===== config.mk =====
export PLATFORM = ihp-sg13g2
export DESIGN_NAME = anneal_accept
export DESIGN_NICKNAME = d
export VERILOG_FILES = /design/src/rtl/anneal_accept.sv
export SDC_FILE = /design/constraint.sdc
export NUM_CORES = 1
export LEC_CHECK = 0
export ABC_AREA = 1
export BUFFER_PORTS_ARGS = -buffer_cell sg13g2_buf_2
export CAP_MARGIN = 20
export CORE_MARGIN = 20
export CORE_UTILIZATION = 58
export DETAILED_ROUTE_END_ITERATION = 8
export HOLD_SLACK_MARGIN = 0.15
export PLACE_DENSITY = 0.83
export SLEW_MARGIN = 20
export SYNTH_ARGS = -nofsm -noshare
export SYNTH_HDL_FRONTEND = slang
export SYNTH_SLANG_ARGS = --single-unit
export TNS_END_PERCENT = 1

===== constraint.sdc =====
create_clock -name clk -period 4.5 [get_ports clk]
set_clock_uncertainty 0.15 [all_clocks]
set_input_delay 1.35 -clock clk [delete_from_list [all_inputs] [get_ports clk]]
set_output_delay 1.35 -clock clk [all_outputs]
set_load 0.01 [all_outputs]

===== src/rtl/anneal_accept.sv =====
// Metropolis-style accept/reject for one annealing trial: threshold = sat((temp*exprv)>>FRAC_BITS),
// product built by a serial shift-add. Optional statistics counters under `ifdef ACCEPT_STATS_EN.
module anneal_accept #(
  parameter int RV_DATA_WIDTH = 16,
  parameter int FRAC_BITS     = 8
) (
  input  logic                     clk,
  input  logic                     reset_l,
  input  logic                     req_valid,
  output logic                     req_ready,
  input  logic [RV_DATA_WIDTH-1:0] delta_e,
  input  logic [RV_DATA_WIDTH-1:0] temp,
  input  logic [RV_DATA_WIDTH-1:0] exprv,
  output logic                     rv_enable,
  output logic                     resp_valid,
  input  logic                     resp_ready,
  output logic                     accept,
  output logic [RV_DATA_WIDTH-1:0] threshold,
  input  logic                     stats_clr,
  output logic [15:0]              trial_cnt,
  output logic [15:0]              accept_cnt,
  output logic [1:0]               dbg_state
);

  // Handshakes: a transfer happens on a rising edge where valid && ready are both high.
  // req_ready is high only in IDLE; resp_valid is high only in DONE and the response holds until taken.

  localparam int W  = RV_DATA_WIDTH;
  localparam int P  = 2 * RV_DATA_WIDTH;
  localparam int CW = (W > 1) ? $clog2(W) : 1;
  localparam logic [CW-1:0] LAST_STEP = CW'(W - 1);

  typedef enum logic [1:0] {
    IDLE = 2'd0,
    MUL  = 2'd1,
    DONE = 2'd2
  } state_t;

  state_t r_state;
  state_t w_state_next;

  logic [P-1:0]  r_mcand;
  logic [W-1:0]  r_mplier;
  logic [P-1:0]  r_acc;
  logic [W-1:0]  r_delta;
  logic [CW-1:0] r_step;
  logic          r_rv_en;
  logic          r_accept;
  logic [W-1:0]  r_thr;

  logic          w_capture;
  logic          w_hs;
  logic          w_delta_le0;
  logic [P-1:0]  w_acc_next;
  logic [P-1:0]  w_shifted;
  logic [W-1:0]  w_thr;

  assign w_capture   = (r_state == IDLE) && req_valid;
  assign w_hs        = (r_state == DONE) && resp_ready;
  assign w_delta_le0 = delta_e[W-1] || (delta_e == '0);

  assign w_acc_next = r_acc + (r_mplier[0] ? r_mcand : '0);
  assign w_shifted  = w_acc_next >> FRAC_BITS;
  assign w_thr      = (|w_shifted[P-1:W]) ? '1 : w_shifted[W-1:0];

  always_ff @(posedge clk or negedge reset_l) begin
    if (!reset_l) r_state <= IDLE;
    else          r_state <= w_state_next;
  end

  always_comb begin
    w_state_next = r_state;
    case (r_state)
      IDLE: if (req_valid) w_state_next = w_delta_le0 ? DONE : MUL;
      MUL:  if (r_step == LAST_STEP) w_state_next = DONE;
      DONE: if (resp_ready) w_state_next = IDLE;
      default: w_state_next = IDLE;
    endcase
  end

  always_ff @(posedge clk or negedge reset_l) begin
    if (!reset_l) begin
      r_mcand  <= '0;
      r_mplier <= '0;
      r_acc    <= '0;
      r_delta  <= '0;
      r_step   <= '0;
      r_rv_en  <= 1'b0;
      r_accept <= 1'b0;
      r_thr    <= '0;
    end else begin
      r_rv_en <= w_capture;
      if (w_capture) begin
        r_mcand  <= {{W{1'b0}}, temp};
        r_mplier <= exprv;
        r_delta  <= delta_e;
        r_acc    <= '0;
        r_step   <= '0;
        r_accept <= w_delta_le0;
        r_thr    <= '0;
      end else if (r_state == MUL) begin
        r_acc    <= w_acc_next;
        r_mcand  <= r_mcand << 1;
        r_mplier <= r_mplier >> 1;
        r_step   <= r_step + 1'b1;
        // The last step latches the decision from the completed product.
        if (r_step == LAST_STEP) begin
          r_thr    <= w_thr;
          r_accept <= (r_delta < w_thr);
        end
      end
    end
  end

  assign req_ready  = (r_state == IDLE);
  assign resp_valid = (r_state == DONE);
  assign rv_enable  = r_rv_en;
  assign accept     = r_accept;
  assign threshold  = r_thr;
  assign dbg_state  = r_state;

`ifdef ACCEPT_STATS_EN
  logic [15:0] r_trial_cnt;
  logic [15:0] r_accept_cnt;

  always_ff @(posedge clk or negedge reset_l) begin
    if (!reset_l) begin
      r_trial_cnt  <= '0;
      r_accept_cnt <= '0;
    end else if (stats_clr) begin
      r_trial_cnt  <= '0;
      r_accept_cnt <= '0;
    end else if (w_hs) begin
      if (r_trial_cnt != 16'hFFFF) r_trial_cnt <= r_trial_cnt + 16'd1;
      if (r_accept && (r_accept_cnt != 16'hFFFF)) r_accept_cnt <= r_accept_cnt + 16'd1;
    end
  end

  assign trial_cnt  = r_trial_cnt;
  assign accept_cnt = r_accept_cnt;
`else
  logic w_unused_stats;
  assign w_unused_stats = stats_clr ^ w_hs;
  assign trial_cnt  = 16'd0;
  assign accept_cnt = 16'd0;
`endif

endmodule


==> results of run 1 <==
## worst reg2reg max path, delay by kind of cell, from the launching register on
kind                   cells  stage delay, ns
AND/OR/NAND/NOR           41            3.15
AO/OA/AOI/OAI              2            0.26
flip-flops                 1            0.25
buffers and inverters      1            0.17
## cells by family after synthesis
logic type | synth area share (%)
AOI/OAI and AO/OA | 16.7
xor gates and xnor gates | 2.36
buffers and inverters | 10.2
DFF | 47.7
muxes | 0.589
other | 0.0589
and+or+nand+nor | 22.4
## synthesized netlist by cell type, drive strengths merged (3+ instances only)
cell    instances
a21o            3
a21oi          46
a22oi          33
and3            6
buf            65
dfrbpq        120
inv           134
mux2            4
nand2         173
nand2b         15
nand3          32
nor2           54
nor2b          19
nor3           18
nor4            5
o21ai         133
xnor2          11
xor2            9
## registers in the layout, summed over array words and instances (netlist names)
name	count
dbg_state	2
rv_enable	1
r_delta	16
accept	1
threshold	16
r_mcand	32
r_acc	32
r_mplier	16
r_step	4
## path summary, 6_finish.rpt
| kind | end | slack (ns) | start | depth (start not counted) |
|---|---|---|---|---|
| setup reg to reg | accept$_DFFE_PN0P_ | 0.38 | r_mplier[0]$_DFFE_PN0P_ | 44 |
| max in group asynchronous | r_acc[28]$_DFFE_PN0P_ | 2.20 | reset_l | 5 |
| min in group asynchronous | r_mplier[12]$_DFFE_PN0P_ | 1.06 | reset_l | 1 |
| hold reg to reg | r_mplier[14]$_DFFE_PN0P_ | 0.15 | r_mplier[14]$_DFFE_PN0P_ | 2 |
| hold / removal | r_mplier[14]$_DFFE_PN0P_ | 0.15 | r_mplier[14]$_DFFE_PN0P_ | 2 |
| setup / recovery | accept$_DFFE_PN0P_ | 0.38 | r_mplier[0]$_DFFE_PN0P_ | 44 |
## layer usage
metal	vias up	part of all wire, %	GRT usage [%]	routed length (um)
Metal5	-	0.030	0	8
Metal4	2	4.3	0.0788	1140
Metal3	252	42	15.9	11100
Metal2	2962	53	26.7	14000
Metal1	3261	-	-	-
## metrics by stage
step	hold slack (ns)	cell area (um2)	setup WS [ns]
finish	0.148	15000	0.380
global placement	0.121	13200	0.529
global route	0.161	15000	0.0189
floorplan	0.112	12500	1.18
detailed placement	0.124	13200	0.446
CTS	0.150	15000	0.381
## layout make-up
class	instances	area, um2
clock buffer	49	1500
clock inverter	8	43.5
fill	863	5320
inverter	134	731
multi-input combinational	567	5180
sequential	120	5880
tie	32	232
timing repair buffer	157	1450
## power by group
group | switching, mW | internal (mW)
Combinational | 1.45 | 0.710
Clock | 0.423 | 1.06
Sequential | 0.157 | 1.99
## repair_timing
item                                    CTS  global route
hold buffers                             19             0
gates resized for setup                   0             4
endpoints found under the setup margin    0             1
endpoints found under the hold margin    19             0
==> flow_metrics.env, run 1 <==
export IMPL_outcome="complete, but fails checks"
export IMPL_violations="max-fanout violations"
export IMPL_wl_per_cell_um=24.6
export IMPL_finalPower_mw=5.78
export IMPL_ys_seq_elements=120
export IMPL_area_growth_pct=21.9
export IMPL_grt_use_total_pct=10.3
export IMPL_wl_mm=26.3
export IMPL_routabilityCongestion=0.538
export IMPL_grt_remaining_overflow=0
export IMPL_cts_htree_levels=5
export IMPL_finalNetCount=1114
export IMPL_critPathBufInv=1
export IMPL_insertedDiodeCount=0
export IMPL_layout_common_cells="inv_1, nand2_1, o21ai_1"
export IMPL_antenna_found_initial=0
export IMPL_yosys_top_cells_area="dfrbpq_1, o21ai_1, nand2_1"
export IMPL_yosys_warnings=1
export IMPL_p_per_area_nw_per_um2=385
export IMPL_synthCells=887
export IMPL_start_util_pct=60.6
export IMPL_finalHoldViolations=0
export IMPL_grt_max_degree=17
export IMPL_cts_tree="done"
export IMPL_worst_pin_slew_ns=0.267
export IMPL_worstPathArrival_ns=4.21
export IMPL_grt_pass1_vias=6359
export IMPL_core_region_area_um2=20300
export IMPL_crit_family="simple AND/OR/NAND/NOR gates"
export IMPL_synth_lib_cells_used_distinct=32
export IMPL_ios=107
export IMPL_slew_violations=0
export IMPL_grt_pass1_wl_mm=41.4
export IMPL_required_ns=4.59
export IMPL_cp_common_cell="nand2_2"
export IMPL_synthFlopType="dfrbpq_1"
export IMPL_num_rows=37
export IMPL_die_area_um2=34500
export IMPL_cts_setup_buffers=0
export IMPL_end_kind="flip-flop"
export IMPL_startpoint_type="flip-flop"
export IMPL_relSlewSlack_pct=89.3
export IMPL_hp_class="flip-flop to flip-flop"
export IMPL_path_class="flip-flop to flip-flop"
export IMPL_clock_latency_ns=0.37
export IMPL_cts_buffer_depth=3
export IMPL_final_min_clock_period_ns=4.12
export IMPL_clk_pin_slew_ns=0.02
export IMPL_ant_nets=0
export IMPL_drc=0
export IMPL_critPathMaxFanout=6
export IMPL_dp_hpwl_mm=18.3
export IMPL_stdcell_count=1067
export IMPL_maxCapViolCount=0
export IMPL_synth_top_area_share_pct=47.7
export IMPL_cpPeakStageDelay_ns=0.25
export IMPL_final_util_pct=73.8
export IMPL_cts_buffers_inserted=49
export IMPL_drive_above_1_share_pct=16.3
export IMPL_cts_root_buffer="buf_8"
export IMPL_dp_cells=991
export IMPL_setup_viol=0
export IMPL_seq_area_frac_synth_pct=47.7
export IMPL_die_y_um=186
export IMPL_via_count=6477
export IMPL_drv_fanout=1
export IMPL_routed_via_density=6.07
export IMPL_drt_iter0_drc=422
export IMPL_power_leakage_nw=458
export IMPL_cts_sinks=120
export IMPL_max_freq_ghz=0.243
export IMPL_vdd_ir_drop_max_mv=6.30
export IMPL_die_w_um=186
export IMPL_syn_area_per_cell_um2=13.9
export IMPL_rsz0062_at_grt="no"
export IMPL_yosysTopAreaCell="dfrbpq_1"
export IMPL_syn_area_um2=12300
export IMPL_dr_pass1_iters=5
export IMPL_setup_tns_ns=0
export IMPL_cp_slowest_cell="dfrbpq_1"
export IMPL_portBuffers=73
export IMPL_tap_cells=0
export IMPL_period_share_pct=91.6
export IMPL_final_common_cell="inv_1"
Power figures use the tool's default switching activity.
==> inputs of run 2 (changes only) <==
==> constraint.sdc (replaced) <==
create_clock -name clk -period 4.4 [get_ports clk]
set_clock_uncertainty 0.15 [all_clocks]
set_input_delay 1.32 -clock clk [delete_from_list [all_inputs] [get_ports clk]]
set_output_delay 1.32 -clock clk [all_outputs]
set_load 0.01 [all_outputs]
==> flow_metrics.env, run 2 (synthesis gave the netlist of run 1 again) <==
export IMPL_final_common_cell="inv_1"
export IMPL_cts_htree_levels=5
export IMPL_crit_family="simple AND/OR/NAND/NOR gates"
export IMPL_tap_cells=0
export IMPL_reg2reg_to="accept$_DFFE_PN0P_"
export IMPL_die_y_um=186
export IMPL_finalHoldViolations=0
export IMPL_via_count=6337
export IMPL_dp_hpwl_mm=18.4
export IMPL_max_freq_ghz=0.244
export IMPL_critPathBufInv=1
export IMPL_finalNetCount=1121
export IMPL_routed_via_density=5.90
export IMPL_dr_pass1_iters=4
export IMPL_cts_sinks=120
export IMPL_wl_mm=25.8
export IMPL_critPathMaxFanout=8
export IMPL_holdWs_ns=0.145
export IMPL_num_rows=37
export IMPL_setup_tns_ns=0
export IMPL_r2r_start="r_mplier[0]$_DFFE_PN0P_"
export IMPL_final_min_clock_period_ns=4.09
export IMPL_cpPeakStageDelay_ns=0.24
export IMPL_crit_cells=44
export IMPL_outcome="complete, but fails checks"
export IMPL_drc=0
export IMPL_grt_pass1_wl_mm=40.4
export IMPL_grt_use_total_pct=10.2
export IMPL_grt_pass1_vias=6271
export IMPL_r2r_setup_slack_ns=0.31
export IMPL_drv_fanout=1
export IMPL_die_w_um=186
export IMPL_hp_class="flip-flop to flip-flop"
export IMPL_start_util_pct=60.6
export IMPL_layout_setup_ws_ns=0.305
export IMPL_portBuffers=73
export IMPL_area_growth_pct=22.4
export IMPL_clk_pin_slew_ns=0.02
export IMPL_p_per_area_nw_per_um2=390
export IMPL_cp_common_cell="nand2_2"
export IMPL_core_region_area_um2=20300
export IMPL_ios=107
export IMPL_grt_remaining_overflow=0
export IMPL_antenna_found_initial=0
export IMPL_grt_max_degree=17
export IMPL_rsz0062_at_grt="no"
export IMPL_top_regs="r_acc: 32 flops, r_mcand: 32 flops"
export IMPL_cts_root_buffer="buf_8"
export IMPL_setup_viol=0
export IMPL_slew_violations=0
export IMPL_drt_iter0_drc=378
export IMPL_rr_worst_depth=44
export IMPL_cp_slowest_cell="dfrbpq_2"
export IMPL_worst_pin_slew_ns=0.322
export IMPL_clock_latency_ns=0.37
export IMPL_drive_above_1_share_pct=15.9
export IMPL_die_area_um2=34500
export IMPL_required_ns=4.50
export IMPL_routabilityCongestion=0.534
export IMPL_ant_nets=0
export IMPL_endpoint="accept$_DFFE_PN0P_"
export IMPL_power_leakage_nw=449
export IMPL_wl_per_cell_um=24.0
export IMPL_vdd_ir_drop_max_mv=5.79
export IMPL_maxCapViolCount=0
export IMPL_insertedDiodeCount=0
export IMPL_worstPathArrival_ns=4.20
export IMPL_period_share_pct=93.1
export IMPL_relSlewSlack_pct=87.2
export IMPL_violations="max-fanout violations"
export IMPL_cts_tree="done"
export IMPL_cts_buffers_inserted=49
export IMPL_end_kind="flip-flop"
export IMPL_cts_buffer_depth=3
export IMPL_path_class="flip-flop to flip-flop"
export IMPL_layout_common_cells="inv_1, nand2_1, o21ai_1"
export IMPL_startpoint_type="flip-flop"
export IMPL_pre_cts_slack_ns=0.360
export IMPL_cp_startpoint="r_mplier[0]$_DFFE_PN0P_"
run 2: cell count changes in the layout (fill, tap and decap cells not counted):
cell / before / now
dfrbpq_2: 0 / 1
buf_2: 77 / 74
buf_1: 61 / 69
dlygate4sd3_1: 19 / 21
dfrbpq_1: 120 / 119
nor2b_1: 14 / 15
nor2b_2: 5 / 4
run 2: report_power, final:
part           switching (mW)  total (mW)  internal, mW
combinational            1.45        2.18         0.729
clock                   0.427        1.51          1.08
sequential              0.165        2.20          2.04
run 2: repair_timing:
| action | CTS | global route |
|---|---|---|
| gates resized for setup | 0 | 2 |
| hold endpoints to repair | 21 | 0 |
| setup buffers | 0 | 4 |
| setup endpoints to repair | 0 | 1 |
| hold buffers | 21 | 0 |
run 2: metrics by stage:
stage | utilization [%] | power (mW) | instances | cell area (um2)
6_report | 74.1 | 5.89 | 1074 | 15100
5_1_grt | 74.1 | 6.22 | 1074 | 15100
4_1_cts | 74.0 | 5.84 | 1070 | 15000
3_5_place_dp | 64.7 | 4.23 | 992 | 13200
3_3_place_gp | 64.7 | 4.17 | 992 | 13200
2_1_floorplan | - | 3.75 | 918 | 12500
run 2: cell type report:
cell class	count	area [um2]
fillers	882	5260
clock buffers	49	1500
clock inverters	8	43.5
tie cells	32	232
flip-flops and latches	120	5880
multi-input cells	567	5170
inverters	134	731
repair buffers	164	1520
run 2: metal layers:
layer / global-route usage, % / vias up / routed length, um
Metal2: 25.7 / 2834 / 13500
Metal5: 0 / - / 0
Metal3: 15.6 / 228 / 10800
Metal4: 0.552 / 0 / 1410
Metal1: - / 3275 / -
run 2: worst min path at each step:
stage | from | endpoint | depth (start not counted)
floorplan | r_acc[0]$_DFFE_PN0P_ | r_acc[0]$_DFFE_PN0P_ | 2
global placement | r_acc[0]$_DFFE_PN0P_ | r_acc[0]$_DFFE_PN0P_ | 2
detailed placement | r_acc[0]$_DFFE_PN0P_ | r_acc[0]$_DFFE_PN0P_ | 2
CTS | r_mplier[10]$_DFFE_PN0P_ | r_mplier[10]$_DFFE_PN0P_ | 2
global route | r_acc[4]$_DFFE_PN0P_ | r_acc[4]$_DFFE_PN0P_ | 2
finish | r_delta[15]$_DFFE_PN0P_ | r_delta[15]$_DFFE_PN0P_ | 2
run 2: worst reg2reg max path: cells and delay by family (launching register included):
kind	cells	stage delay (ns)
flops	1	0.24
compound gates	2	0.26
buf+inv	1	0.15
simple gates	41	3.18
==> inputs of run 3 (changes only) <==
--- a/config.mk
+++ b/config.mk
@@ -6,6 +6,7 @@
 export NUM_CORES = 1
 export LEC_CHECK = 0
 export ABC_AREA = 1
+export ABC_CLOCK_PERIOD_IN_PS = 4400
 export BUFFER_PORTS_ARGS = -buffer_cell sg13g2_buf_2
 export CAP_MARGIN = 20
 export CORE_MARGIN = 20
@@ -13,6 +14,7 @@
 export DETAILED_ROUTE_END_ITERATION = 8
 export HOLD_SLACK_MARGIN = 0.15
 export PLACE_DENSITY = 0.83
+export RECOVER_POWER = 50
 export SLEW_MARGIN = 20
 export SYNTH_ARGS = -nofsm -noshare
 export SYNTH_HDL_FRONTEND = slang
==> flow_metrics.env, run 3 (synthesis gave the netlist of run 1 again) <==
export IMPL_worstPathArrival_ns=4.18
export IMPL_cpPeakStageDelay_ns=0.24
export IMPL_holdWs_ns=0.145
export IMPL_critPathMaxFanout=8
export IMPL_r2r_setup_slack_ns=0.32
export IMPL_wl_mm=25.8
export IMPL_period_share_pct=92.8
export IMPL_grt_use_total_pct=10.2
export IMPL_area_growth_pct=22.3
export IMPL_route_metal4_wl_mm=1.33
export IMPL_antenna_found_initial=0
export IMPL_final_min_clock_period_ns=4.08
export IMPL_portBuffers=73
export IMPL_dr_pass1_iters=4
export IMPL_die_y_um=186
export IMPL_clock_latency_ns=0.37
export IMPL_drt_iter0_drc=394
export IMPL_hp_class="flip-flop to flip-flop"
export IMPL_dpl_cell_area_um2=13200
export IMPL_pre_cts_slack_ns=0.360
export IMPL_worst_pin_slew_ns=0.324
export IMPL_via_count=6335
export IMPL_grt_pass1_vias=6271
export IMPL_layout_common_cells="inv_1, nand2_1, o21ai_1"
export IMPL_finalHoldViolations=0
export IMPL_dp_hpwl_mm=18.4
export IMPL_cts_buffer_depth=3
export IMPL_relSlewSlack_pct=87.1
export IMPL_tap_cells=0
export IMPL_drv_fanout=1
export IMPL_maxCapViolCount=0
export IMPL_start_util_pct=60.6
export IMPL_dp_cells=992
export IMPL_violations="max-fanout violations"
export IMPL_startpoint_type="flip-flop"
export IMPL_route_metal3_wl_mm=10.8
export IMPL_layout_setup_ws_ns=0.317
export IMPL_routabilityCongestion=0.534
export IMPL_grt_pass1_wl_mm=40.4
export IMPL_final_util_pct=74.1
export IMPL_grt_remaining_overflow=0
export IMPL_outcome="complete, but fails checks"
export IMPL_wl_metal2_mm=13.6
export IMPL_cp_common_cell="nand2_2"
export IMPL_cts_tree="done"
export IMPL_routed_via_density=5.90
export IMPL_max_freq_ghz=0.245
export IMPL_drive_above_1_share_pct=15.4
export IMPL_setup_viol=0
export IMPL_core_region_area_um2=20300
export IMPL_top_regs="r_acc: 32 flops, r_mcand: 32 flops"
export IMPL_cts_sinks=120
export IMPL_cp_slowest_cell="dfrbpq_2"
export IMPL_cts_buffers_inserted=49
export IMPL_end_kind="flip-flop"
export IMPL_insertedDiodeCount=0
export IMPL_cts_htree_levels=5
export IMPL_finalNetCount=1121
export IMPL_drc=0
export IMPL_ant_nets=0
export IMPL_slew_violations=0
export IMPL_wl_per_cell_um=24.0
export IMPL_required_ns=4.50
export IMPL_highest_layer="Metal4"
export IMPL_critPathBufInv=1
export IMPL_path_class="flip-flop to flip-flop"
export IMPL_vdd_ir_drop_max_mv=5.77
export IMPL_p_per_area_nw_per_um2=390
export IMPL_die_area_um2=34500
export IMPL_fin_area_um2=15100
export IMPL_stdcell_count=1074
export IMPL_clk_pin_slew_ns=0.02
export IMPL_die_w_um=186
export IMPL_grt_max_degree=17
export IMPL_crit_family="simple AND/OR/NAND/NOR gates"
export IMPL_final_common_cell="inv_1"
export IMPL_finalPower_mw=5.88
export IMPL_ios=107
export IMPL_num_rows=37
export IMPL_rsz0062_at_grt="no"
export IMPL_cts_root_buffer="buf_8"
export IMPL_setup_tns_ns=0
export IMPL_power_leakage_nw=449
==> run 3: worst paths after layout <==
path                                    startpoint                  endpoint  cells after the start
hold / removal             r_delta[15]$_DFFE_PN0P_   r_delta[15]$_DFFE_PN0P_                      2
min in group asynchronous                  reset_l   r_mplier[8]$_DFFE_PN0P_                      1
max in group asynchronous                  reset_l  threshold[3]$_DFFE_PN0P_                      4
hold reg to reg            r_delta[15]$_DFFE_PN0P_   r_delta[15]$_DFFE_PN0P_                      2
setup reg to reg           r_mplier[0]$_DFFE_PN0P_        accept$_DFFE_PN0P_                     44
setup / recovery           r_mplier[0]$_DFFE_PN0P_        accept$_DFFE_PN0P_                     44
==> run 3: routing by layer <==
metal   GRT usage [%]  vias up
Metal3           15.6      221
Metal2           25.7     2836
Metal1              -     3278
Metal5              0        -
Metal4          0.552        0
==> run 3: tightest hold or removal path, delay by kind of cell, from the launching register on <==
family           cells  cell delay [ns]
flip-flops           1             0.18
AO/OA/AOI/OAI        1             0.04
AND/OR/NAND/NOR      1             0.04
==> run 3: layout make-up <==
| cell class | instances | area (um2) |
|---|---|---|
| fill | 884 | 5270 |
| sequential | 120 | 5880 |
| tie | 32 | 232 |
| inverter | 134 | 731 |
| timing repair buffer | 164 | 1500 |
| clock inverter | 8 | 43.5 |
| multi-input combinational | 567 | 5170 |
| clock buffer | 49 | 1500 |
==> run 3: where the power goes <==
group,switching [mW],internal [mW],total (mW)
logic,1.44,0.728,2.17
clock network,0.427,1.08,1.51
registers,0.164,2.04,2.20
total,2.03,3.84,5.88
==> run 3: timing repair <==
item,CTS,global route
endpoints found under the hold margin,21,0
endpoints found under the setup margin,0,1
setup buffers,0,4
hold buffers,21,0
resized for setup,0,2
